File: src/rtl/keyvalue_cam.sv
// keyvalue_cam: key/value CAM with lookup, reverse lookup, insert and delete over a bus handshake
module keyvalue_cam #(
  parameter int KEY_W = 16,
  parameter int VAL_W = 16,
  parameter int DEPTH = 8,
  localparam int IDX_W = $clog2(DEPTH)
) (
  input  logic             sys_clk,
  input  logic             sys_rst_n,
  input  logic             CYC_i,
  input  logic             STB_i,
  input  logic [1:0]       OP_i,
  input  logic [KEY_W-1:0] KEY_i,
  input  logic [VAL_W-1:0] VAL_i,
  output logic             ACK_o,
  output logic             STALL_o,
  output logic             HIT_o,
  output logic             DUP_o,
  output logic             ERR_o,
  output logic [KEY_W-1:0] KEY_o,
  output logic [VAL_W-1:0] VAL_o,
  output logic [IDX_W-1:0] IDX_o,
  output logic [IDX_W:0]   COUNT_o,
  output logic             FULL_o
);
  localparam int CW = IDX_W + 1;
  localparam logic [1:0] OP_LOOKUP = 2'b00, OP_RLOOKUP = 2'b01, OP_INSERT = 2'b10, OP_DELETE = 2'b11;
  typedef enum logic [1:0] {IDLE, SEARCH, EXEC} state_t;
  state_t state;
  logic [DEPTH-1:0] valid;
  logic [KEY_W-1:0] keys [DEPTH];
  logic [VAL_W-1:0] vals [DEPTH];
  logic [1:0]       op_q;
  logic [KEY_W-1:0] key_q;
  logic [VAL_W-1:0] val_q;
  logic [IDX_W-1:0] m_idx, f_idx, s_idx, s_free;
  logic [1:0]       m_cnt, s_cnt;
  logic             f_found, hit_i, s_hit;
  assign FULL_o = COUNT_o == CW'(DEPTH);
  assign s_hit = s_cnt != 2'd0;
  // parallel compare: lowest match, saturating match count, lowest free slot
  always_comb begin
    m_idx = '0;
    m_cnt = '0;
    f_idx = '0;
    f_found = 1'b0;
    hit_i = 1'b0;
    for (int i = 0; i < DEPTH; i++) begin
      hit_i = valid[i] && (op_q == OP_RLOOKUP ? vals[i] == val_q : keys[i] == key_q);
      m_idx = (hit_i && m_cnt == 2'd0) ? IDX_W'(i) : m_idx;
      m_cnt = (hit_i && m_cnt != 2'd2) ? m_cnt + 2'd1 : m_cnt;
      f_idx = (!valid[i] && !f_found) ? IDX_W'(i) : f_idx;
      f_found = f_found || !valid[i];
    end
  end
  // request FSM, storage updates and registered results; ACK follows EXEC by one cycle
  always_ff @(posedge sys_clk) begin
    if (!sys_rst_n) begin
      state <= IDLE;
      valid <= '0;
      for (int i = 0; i < DEPTH; i++) begin
        keys[i] <= '0;
        vals[i] <= '0;
      end
      op_q <= '0;
      key_q <= '0;
      val_q <= '0;
      s_idx <= '0;
      s_cnt <= '0;
      s_free <= '0;
      ACK_o <= 1'b0;
      STALL_o <= 1'b0;
      HIT_o <= 1'b0;
      DUP_o <= 1'b0;
      ERR_o <= 1'b0;
      KEY_o <= '0;
      VAL_o <= '0;
      IDX_o <= '0;
      COUNT_o <= '0;
    end else begin
      ACK_o <= 1'b0;
      case (state)
        IDLE: if (CYC_i && STB_i && !ACK_o) begin
          op_q <= OP_i;
          key_q <= KEY_i;
          val_q <= VAL_i;
          state <= SEARCH;
          STALL_o <= 1'b1;
        end
        SEARCH: begin
          s_idx <= m_idx;
          s_cnt <= m_cnt;
          s_free <= f_idx;
          state <= CYC_i ? EXEC : IDLE;
          STALL_o <= CYC_i;
        end
        EXEC: begin
          state <= IDLE;
          STALL_o <= 1'b0;
          if (CYC_i) begin
            ACK_o <= 1'b1;
            HIT_o <= s_hit;
            DUP_o <= (op_q == OP_INSERT && s_hit) || (op_q == OP_RLOOKUP && s_cnt == 2'd2);
            ERR_o <= op_q == OP_INSERT && !s_hit && FULL_o;
            KEY_o <= op_q == OP_RLOOKUP ? (s_hit ? keys[s_idx] : '0) : key_q;
            VAL_o <= op_q == OP_INSERT ? val_q : op_q == OP_RLOOKUP ? (s_hit ? val_q : '0) : (s_hit ? vals[s_idx] : '0);
            IDX_o <= s_hit ? s_idx : (op_q == OP_INSERT && !FULL_o) ? s_free : '0;
            if (op_q == OP_INSERT && s_hit) vals[s_idx] <= val_q;
            if (op_q == OP_INSERT && !s_hit && !FULL_o) begin
              valid[s_free] <= 1'b1;
              keys[s_free] <= key_q;
              vals[s_free] <= val_q;
              COUNT_o <= COUNT_o + CW'(1);
            end
            if (op_q == OP_DELETE && s_hit) begin
              valid[s_idx] <= 1'b0;
              COUNT_o <= COUNT_o - CW'(1);
            end
          end
        end
        default: begin
          state <= IDLE;
          STALL_o <= 1'b0;
        end
      endcase
    end
  end
endmodule

File: config.mk
export PLATFORM = ihp-sg13g2
export DESIGN_NAME = keyvalue_cam
export DESIGN_NICKNAME = d
export VERILOG_FILES = /design/src/rtl/keyvalue_cam.sv
export SDC_FILE = /design/constraint.sdc
export NUM_CORES = 1
export LEC_CHECK = 0
export BUFFER_PORTS_ARGS = -buffer_cell sg13g2_buf_4
export CAP_MARGIN = 0
export CORE_UTILIZATION = 65
export DETAILED_ROUTE_END_ITERATION = 10
export PLACE_DENSITY = 0.85
export SYNTH_ARGS = -nofsm -noshare
export SYNTH_HDL_FRONTEND = slang
export SYNTH_SLANG_ARGS = --single-unit
File: constraint.sdc
create_clock -name sys_clk -period 2.8 [get_ports sys_clk]
set_clock_uncertainty 0.2 [all_clocks]
set_input_delay 0 -clock sys_clk [delete_from_list [all_inputs] [get_ports sys_clk]]
set_output_delay 0 -clock sys_clk [all_outputs]
set_load 0.01 [all_outputs]
==> results of run 1 <==
## per-layer routing
metal | GRT usage (%) | up-vias
Metal4 | 0.7661 | 35
Metal2 | 34.21 | 8378
Metal5 | 0.1816 | -
Metal3 | 23.77 | 929
Metal1 | - | 8574
## logic make-up (layout without fill, tap and decap cells)
kind of cell	Yosys count	count (layout)	share of synthesized area, %
simple gates	792	792	17.03
compound gates	386	386	9.410
flops	355	355	44.38
xor+xnor	261	261	9.667
buf+inv	258	475	9.515
mux	145	145	9.978
other cells	1	355	0.01852
## worst max-delay path, stage by stage, from the launching register on
cell and delay [ns]:
dfrbpq_1 0.28, buf_1 0.26, buf_1 0.23, xnor2_1 0.14, nand4_1 0.19, nor3_1 0.27
a22oi_1 0.23, nand4_1 0.21, or2_1 0.14, a21oi_2 0.06, o21ai_1 0.10, nor2b_1 0.11
## worst max-delay path by stage
stage	startpoint	endpoint	slack, ns	depth (start not counted)
floorplan	COUNT_o[0]	vals[6][11]	1.14	14
global placement	val_q[8]	s_cnt[1]	0.38	11
detailed placement	val_q[8]	s_cnt[1]	0.36	11
CTS	val_q[8]	s_cnt[1]	0.33	11
global route	val_q[8]	s_cnt[1]	0.18	11
finish	val_q[8]	s_cnt[1]	0.25	11
## final cells by class
| type | instances | area share, % |
|---|---|---|
| Clock buffer | 58 | 5.459 |
| Inverter | 11 | 0.1342 |
| Multi-Input combinational cell | 1584 | 40.49 |
| Sequential cell | 355 | 38.99 |
| Tie cell | 355 | 5.776 |
| Timing Repair Buffer | 406 | 9.148 |
## sequential cells by signal, indices dropped and copies added (netlist names), named ones only
| signal | flops |
|---|---|
| keys | 128 |
| vals | 128 |
| KEY_o | 16 |
| VAL_o | 16 |
| key_q | 16 |
| val_q | 16 |
| valid | 8 |
| COUNT_o | 4 |
| IDX_o | 3 |
| s_free | 3 |
| s_idx | 3 |
| op_q | 2 |
| s_cnt | 2 |
| state | 2 |
| ACK_o | 1 |
| DUP_o | 1 |
| ERR_o | 1 |
| HIT_o | 1 |
| STALL_o | 1 |
## timing repair
| action | 4_1_cts | 5_1_grt |
|---|---|---|
| endpoints found under the hold margin | 45 | 0 |
| hold buffers | 53 | 0 |
| setup endpoints to repair | 0 | 0 |
## cell usage in the layout, fill, tap and decap left out, drive strengths merged, types with 3 or more instances in the layout
cell type and instances:
a21oi 154, a221oi 20, a22oi 28, and2 69, and3 3, and4 7, buf 411, dfrbpq 355
dlygate4sd3 53, inv 11, mux2 81, mux4 64, nand2 372, nand2b 71, nand3 31, nand4 42
nor2 94, nor2b 27, nor3 47, nor4 23, o21ai 184, tiehi 355, xnor2 197, xor2 64
## where the power goes
group / internal (uW) / total, uW / switching (uW)
registers: 6910 / 6950 / 38.3
clock network: 2760 / 4290 / 1520
logic: 264 / 667 / 402
total: 9940 / 11900 / 1960
## per-stage QoR
step                      total power [uW]  hold slack [ns]
after floorplan                       7442          -0.1095
after detailed placement              7592         -0.02216
after global placement                7583         -0.03063
final                                11900          0.03109
after CTS                            11850          0.01019
after global routing                 12110         0.003280
==> impl_metrics.py, run 1 <==
metrics = {
    "worst_setup_path": {
        "crit_type": "register to register",
        "timing.rr.start": "val_q[8]",
        "end_kind": "register",
        "crit_path_start_kind": "register",
        "ff2ff_path_depth": 11,
        "arrival_ns": 2.55,
        "cp_max_fo": 8,
        "r2r_slack_ns": 0.25,
        "rr_endpoint": "s_cnt[1]",
        "worstPathRequired_ns": 2.80,
    },
    "sta": {
        "rsz0062_at_grt": "no",
        "max-slew-margin-rel_pct": 75.87,
        "setup_tns_ns": 0,
        "finalHoldViolations": 0,
        "slew_violations": 0,
        "min_period_ns": 2.547,
        "worst_slack_ns": 0.2528,
        "drv_fanout": 0,
        "period_share_pct": 90.97,
        "setup_viol": 0,
        "tightest_slew_ns": 0.6052,
        "max_freq_ghz": 0.3926,
    },
    "hold_path": {
        "holdPathEnd": "key_q[5]",
        "worstHoldPathCells": 4,
        "hp-start": "KEY_i[5]",
        "worstHoldPathType": "input port to register",
    },
    "synth": {
        "yosys-top-cells-area": "dfrbpq_1, xnor2_1, nand2_1",
        "avgSynthCellArea_um2": 17.83,
        "synth_top_area_share_pct": 44.38,
        "synth_area_leader_cell": "dfrbpq_1",
        "ys_ff_latch": 355,
        "yosysMostFrequentCell": "nand2_1",
        "ys_types": 38,
        "synthesis.instances": 2198,
        "seq_area_frac_synth_pct": 44.38,
        "ys.warnings.count": 1,
        "yosys-top-cells-count": "nand2_1, dfrbpq_1, xnor2_1",
        "ys_dominant_reg_cell": "dfrbpq_1",
        "synthesis.area_um2": 39190,
    },
    "final_layout": {
        "area_growth_syn_to_layout_pct": 13.82,
        "nets": 2805,
        "multi_input_area_um2": 18060,
        "nFillCells": 2421,
        "final_core_util_pct": 75.17,
        "final_cell_count_no_fill": 2769,
        "seq_area_um2": 17390,
        "layout-drive-gt1-share_pct": 7.042,
        "final_area_um2": 44610,
        "antenna_cells": 0,
    },
    "drt": {
        "first_pass_iters": 5,
        "ant_nets": 0,
        "post_drt_wl_per_cell_um": 31.68,
        "routed.top_layer": "Metal5",
        "drt_iter0_markers": 1454,
        "drc_errors": 0,
        "avgViaCountPerCell": 6.470,
        "wl_um": 87720,
        "metal2Wirelength_um": 40840,
        "metal3_length_um": 40650,
        "vias": 17920,
        "dr_wl_metal4_um": 5803,
    },
    "clock_network": {
        "clkTransAtPathRegs_ns": 0.03,
        "cts_resized": 0,
        "insertion_delay_ns": 0.33,
        "cts_setup_buffers": 0,
        "cts.path.max_buffers": 3,
        "root_buffer": "buf_8",
        "cts-buffers-inserted": 54,
        "cts_num_sinks": 355,
        "cts_tree": "done",
        "htreeDepth": 3,
    },
    "grt": {
        "grt_max_degree": 9,
        "grt_pass1_vias": 17670,
        "grt_pass1_wl_um": 132300,
        "grt_overflow": 0,
        "track_usage_pct": 14.48,
        "antenna_found_initial": 0,
    },
    "pwr": {
        "irDropWorstVdd_v": 0.004696,
        "power.density_nw_per_um2": 266.7,
        "p_leak_uw": 1.214,
    },
    "floorplan": {
        "pin_count": 83,
        "fp.dieH_um": 280.5,
        "initial_core_util_pct": 66.04,
        "dieArea_um2": 78700,
        "num_rows": 64,
        "core-area_um2": 59340,
        "die_w_um": 280.5,
        "tap_cells": 0,
    },
    "placement": {
        "io_buffer_count": 82,
        "placed_cell_area_um2": 41300,
        "dp.cells": 2658,
        "gp_congestion": 0.5431,
        "dpl_worst_slack_ns": 0.3619,
        "dp_hpwl_um": 67000,
    },
    "outcome": {
        "outcome": "complete, no violations",
    },
    "flow_run": {
        "maxCapViolCount": 0,
    },
}
Note: power is estimated with default switching activity, not from simulation.
==> run 2, diff against run 1 <==
--- a/config.mk
+++ b/config.mk
@@ -5,6 +5,7 @@
 export SDC_FILE = /design/constraint.sdc
 export NUM_CORES = 1
 export LEC_CHECK = 0
+export ABC_AREA = 1
 export BUFFER_PORTS_ARGS = -buffer_cell sg13g2_buf_4
 export CAP_MARGIN = 0
 export CORE_UTILIZATION = 65
==> run 2 against run 1 <==
Net effect: maximum frequency up 1.6%; wire length up 8.3%; clock-buffer cell count stayed put; clock power about the same; non-clock buffer count down 29; combinational power up 39%; worst hold slack improved by 0.028 ns; sequential cell count did not move; highest routed layer unchanged.
==> impl_metrics.py, run 2 <==
metrics = {
    "floorplan": {
        "pin_count": 83,
        "tap_cells": 0,
        "core-area_um2": 58870,
        "dieArea_um2": 77650,
        "die_w_um": 278.7,
        "initial_core_util_pct": 65.55,
        "fp.dieH_um": 278.7,
        "num_rows": 64,
    },
    "sta": {
        "rsz0062_at_grt": "no",
        "min_period_ns": 2.508,
        "finalHoldViolations": 0,
        "max_freq_ghz": 0.3987,
        "period_share_pct": 89.58,
        "max-slew-margin-rel_pct": 82.47,
        "slew_violations": 0,
        "drv_fanout": 0,
        "setup_viol": 0,
        "setup_tns_ns": 0,
        "tightest_slew_ns": 0.4395,
    },
    "flow_run": {
        "maxCapViolCount": 0,
    },
    "worst_setup_path": {
        "end_kind": "register",
        "worstPathRequired_ns": 2.80,
        "arrival_ns": 2.51,
        "cp_max_fo": 8,
        "crit_type": "register to register",
        "crit_path_start_kind": "register",
    },
    "synth": {
        "synth_top_area_share_pct": 45.07,
        "synth-simple-area-share_pct": 21.47,
        "synth_mux_area_share_pct": 0,
        "synth_comb_area_leader": "simple AND/OR/NAND/NOR gates",
        "ys_dominant_reg_cell": "dfrbpq_1",
        "seq_area_frac_synth_pct": 45.07,
        "yosys-top-cells-count": "o21ai_1, nand2_1, dfrbpq_1",
        "synthesis.area_um2": 38590,
        "synthesis.instances": 2654,
        "ys_ff_latch": 355,
        "ys.warnings.count": 1,
        "avgSynthCellArea_um2": 14.54,
        "yosys-top-cells-area": "dfrbpq_1, o21ai_1, nand2_1",
        "synth_xor_area_share_pct": 4.852,
        "ys_types": 34,
        "synth_area_leader_cell": "dfrbpq_1",
        "yosysMostFrequentCell": "o21ai_1",
        "synth_compound_area_share_pct": 17.78,
    },
    "pwr": {
        "p_leak_uw": 1.172,
        "p_total_uw": 12200,
        "irDropWorstVdd_v": 0.007062,
        "power.density_nw_per_um2": 274.6,
    },
    "final_layout": {
        "final_common_cell": "o21ai_1",
        "nets": 3249,
        "layout-drive-gt1-share_pct": 9.742,
        "antenna_cells": 0,
        "final_cell_mix": "o21ai_1, nand2_1, dfrbpq_1, tiehi, buf_1",
        "reg_top3": "keys x128, vals x128",
        "area_growth_syn_to_layout_pct": 15.13,
    },
    "drt": {
        "wl_um": 95010,
        "first_pass_iters": 5,
        "dr_wl_metal4_um": 8327,
        "vias": 20640,
        "ant_nets": 0,
        "avgViaCountPerCell": 6.423,
        "drc_errors": 0,
        "routed.top_layer": "Metal5",
        "drt_iter0_markers": 2045,
        "metal2Wirelength_um": 40700,
        "metal3_length_um": 44790,
        "post_drt_wl_per_cell_um": 29.57,
    },
    "clock_network": {
        "cts_num_sinks": 355,
        "cts_setup_buffers": 0,
        "insertion_delay_ns": 0.33,
        "cts.path.max_buffers": 3,
        "root_buffer": "buf_8",
        "cts_tree": "done",
        "htreeDepth": 3,
        "cts-buffers-inserted": 54,
        "ctsHoldBuffers": 44,
        "clkTransAtPathRegs_ns": 0.03,
        "cts_resized": 0,
    },
    "outcome": {
        "outcome": "complete, no violations",
    },
    "placement": {
        "io_buffer_count": 82,
        "gp_congestion": 0.5707,
        "dp_hpwl_um": 74790,
    },
    "hold_path": {
        "worstHoldPathType": "input port to register",
    },
    "grt": {
        "grt_max_degree": 9,
        "grt_pass1_vias": 19680,
        "grt_overflow": 0,
        "antenna_found_initial": 0,
        "grt_pass1_wl_um": 143200,
        "track_usage_pct": 15.79,
    },
}
==> run 2: cell types whose count changed after synthesis, moves of 69 or more <==
| cell | delta |
|---|---|
| a21oi_1 | +69 |
| nand2_1 | +80 |
| o21ai_1 | +267 |
| xnor2_1 | -120 |
| inv_1 | +163 |
| nand2_2 | +91 |
| nor2_1 | +69 |
| nand3_1 | +133 |
| mux2_1 | -80 |
==> run 2: final timing paths <==
| path | end | slack [ns] | from | cells past startpoint |
|---|---|---|---|---|
| worst min-delay path | val_q[8] | 0.06 | VAL_i[8] | 4 |
| worst max register to register | s_idx[1] | 0.29 | val_q[0] | 15 |
| worst max-delay path | s_idx[1] | 0.29 | val_q[0] | 15 |
| worst min register to register | keys[5][2] | 0.09 | keys[5][2] | 2 |
==> run 2: layout make-up <==
class / count / area [um2]
inverters: 209 / 1248
fillers: 2602 / 14440
clock buffers: 58 / 2435
repair buffers: 377 / 3758
multi-input cells: 1859 / 17020
flip-flops and latches: 355 / 17390
tie cells: 355 / 2576
==> run 2: cell families (layout without fill, tap and decap cells) <==
| logic type | Yosys count | after routing |
|---|---|---|
| XOR/XNOR | 129 | 129 |
| flip-flops | 355 | 355 |
| buffers and inverters | 439 | 644 |
| AND/OR/NAND/NOR | 996 | 996 |
| other | 1 | 355 |
| AO/OA/AOI/OAI | 734 | 734 |
==> run 2: worst max-delay path, cell delays in order, from the launching register on <==
cell and delay [ns]:
dfrbpq_1 0.34, inv_2 0.19, buf_1 0.29, nor2_1 0.08, nor4_1 0.16, nand2_1 0.07, nor2_1 0.10, nand2_1 0.17
a21oi_1 0.21, nor2_1 0.13, nand2_2 0.08, nand2_1 0.08, nand3_1 0.08, nor3_2 0.05, nor3_1 0.10, nor2_1 0.07
==> run 2: power by group <==
part	internal (uW)	total (uW)	switching (uW)
Clock	2760	4280	1520
Combinational	292	926	634
Sequential	6920	6990	64.3
==> run 2: metrics by stage <==
stage | cells | cell area [um2] | hold slack (ns) | setup WS (ns) | util [%]
global placement | 3111 | 41280 | -0.01589 | 0.4547 | 70.11
detailed placement | 3111 | 41280 | -0.01842 | 0.4073 | 70.11
finish | 3213 | 44430 | 0.05872 | 0.2918 | 75.47
global route | 3213 | 44430 | 0.03386 | 0.1323 | 75.47
floorplan | 3008 | 41160 | -0.1001 | 1.075 | -
CTS | 3213 | 44430 | 0.03182 | 0.3351 | 75.47
==> run 2: routing by layer <==
layer | vias up | GRT usage, %
Metal5 | - | 0.3623
Metal4 | 98 | 0.9928
Metal3 | 1406 | 27.16
Metal2 | 9331 | 35.38
Metal1 | 9803 | -
==> run 3, diff against run 2 <==
==> constraint.sdc (replaced) <==
create_clock -name sys_clk -period 2.8 [get_ports sys_clk]
set_clock_uncertainty 0.2 [all_clocks]
set_input_delay 0.28 -clock sys_clk [delete_from_list [all_inputs] [get_ports sys_clk]]
set_output_delay 0.28 -clock sys_clk [all_outputs]
set_load 0.01 [all_outputs]
==> run 3 against run 2 <==
Net effect: first-iteration DRC count rose by 2.2%; critical path depth rose by 2; maximum frequency fell by 6.5%; combinational power barely moved; power is essentially flat; cell area is 0.29% lower; global-route usage increased by 0.14 points.
==> impl_metrics.py, run 3 (synthesized netlist as in run 2, its figures left out) <==
metrics = {
    "outcome": {
        "outcome": "complete, no violations",
    },
    "final_layout": {
        "reg_top3": "keys x128, vals x128",
        "final_core_util_pct": 75.25,
        "final_cell_mix": "o21ai_1, nand2_1, dfrbpq_1, tiehi, buf_1",
        "seq_area_um2": 17390,
        "multi_input_area_um2": 17020,
        "layout-drive-gt1-share_pct": 9.717,
        "final_common_cell": "o21ai_1",
        "area_growth_syn_to_layout_pct": 14.80,
        "nFillCells": 2568,
        "final_cell_count_no_fill": 3211,
        "antenna_cells": 0,
        "nets": 3247,
    },
    "sta": {
        "max_freq_ghz": 0.3728,
        "min_period_ns": 2.683,
        "rsz0062_at_grt": "no",
        "max-slew-margin-rel_pct": 84.19,
        "drv_fanout": 0,
        "setup_tns_ns": 0,
        "finalHoldViolations": 0,
        "slew_violations": 0,
        "setup_viol": 0,
        "tightest_slew_ns": 0.3965,
        "period_share_pct": 95.81,
    },
    "grt": {
        "antenna_found_initial": 0,
        "grt_pass1_wl_um": 143600,
        "grt_pass1_vias": 19720,
        "grt_overflow": 0,
        "track_usage_pct": 15.93,
        "grt_max_degree": 9,
    },
    "drt": {
        "first_pass_iters": 5,
        "dr_wl_metal4_um": 8343,
        "drt_iter0_markers": 2091,
        "ant_nets": 0,
        "post_drt_wl_per_cell_um": 29.92,
        "avgViaCountPerCell": 6.474,
        "metal2Wirelength_um": 41820,
        "vias": 20790,
        "metal3_length_um": 44890,
        "wl_um": 96060,
        "drc_errors": 0,
    },
    "clock_network": {
        "cts.path.max_buffers": 3,
        "insertion_delay_ns": 0.33,
        "cts_resized": 0,
        "cts_tree": "done",
        "cts-buffers-inserted": 54,
        "ctsHoldBuffers": 33,
        "htreeDepth": 3,
        "cts_num_sinks": 355,
        "clkTransAtPathRegs_ns": 0.03,
        "root_buffer": "buf_8",
        "cts_setup_buffers": 0,
    },
    "pwr": {
        "p_sw_uw": 2221,
        "intPower_uw": 9973,
        "clkPwrFrac_pct": 35.1,
        "p_seq_share_pct": 57.3,
        "irDropWorstVdd_v": 0.006500,
        "p_leak_uw": 1.183,
        "power.density_nw_per_um2": 275.3,
        "pwr-share-comb_pct": 7.6,
        "p_sw_share_pct": 18.21,
    },
    "hold_path": {
        "worstHoldPathType": "input port to register",
    },
    "placement": {
        "io_buffer_count": 82,
        "gp_congestion": 0.5801,
        "dp.cells": 3120,
        "dp_hpwl_um": 74730,
    },
    "floorplan": {
        "initial_core_util_pct": 65.55,
        "core-area_um2": 58870,
        "pin_count": 83,
        "tap_cells": 0,
        "die_w_um": 278.7,
        "num_rows": 64,
        "fp.dieH_um": 278.7,
        "dieArea_um2": 77650,
    },
    "worst_setup_path": {
        "end_kind": "register",
        "crit_path_start_kind": "register",
        "crit_type": "register to register",
        "cp_max_fo": 7,
        "worstPathRequired_ns": 2.77,
        "arrival_ns": 2.66,
    },
    "flow_run": {
        "maxCapViolCount": 0,
    },
}
==> run 3: power by group through the flow <==
stage,registers (uW),clock network [uW],logic (uW)
after floorplan,6990,0,659
after detailed placement,7040,0,841
final,6990,4280,926
after CTS,6980,4260,880
after global placement,7040,0,818
after global routing,6990,4450,994
==> run 3: cell type report <==
type	instances	area share (%)
Timing Repair Buffer	375	8.195
Sequential cell	355	39.26
Clock buffer	58	5.496
Inverter	209	2.818
Tie cell	355	5.816
Multi-Input combinational cell	1859	38.42
==> run 3: metrics by stage <==
stage          hold slack [ns]  setup WS, ns  instance area [um2]  power (uW)
6_report               0.06203        0.1173                44300       12200
3_3_place_gp           0.07751        0.4055                41330        7858
3_5_place_dp           0.08338        0.3195                41330        7882
2_1_floorplan          0.06663         1.009                41160        7652
4_1_cts                0.03116        0.2474                44300       12120
5_1_grt                0.03127       0.03562                44300       12430
==> run 3: path summary, 6_finish.rpt <==
kind / depth (start not counted) / slack, ns / startpoint / to
max: 17 / 0.12 / op_q[1] / register
min: 3 / 0.06 / VAL_i[0] / val_q[0]
max reg2reg: 17 / 0.12 / op_q[1] / register
min reg2reg: 2 / 0.09 / keys[5][2] / keys[5][2]
==> run 3: routing by layer <==
layer   vias up  share of wire [%]  GRT usage (%)
Metal4       71                8.7         0.9374
Metal1     9782                  -              -
Metal2     9530                 44          36.51
Metal5        -                1.1         0.3444
Metal3     1406                 47          26.82
==> run 3: critical path: stages, from the launching register on <==
cell,delay [ns]
dfrbpq_1,0.20
inv_2,0.07
nand2_2,0.13
buf_2,0.22
buf_1,0.16
nand2_1,0.07
nor2_1,0.07
nand2_1,0.11
nor2_1,0.08
nand3_1,0.29
nand2_1,0.14
nand2_1,0.15
nand2_2,0.09
inv_1,0.06
nand2_2,0.06
nor2_1,0.05
a221oi_1,0.20
a21oi_1,0.19
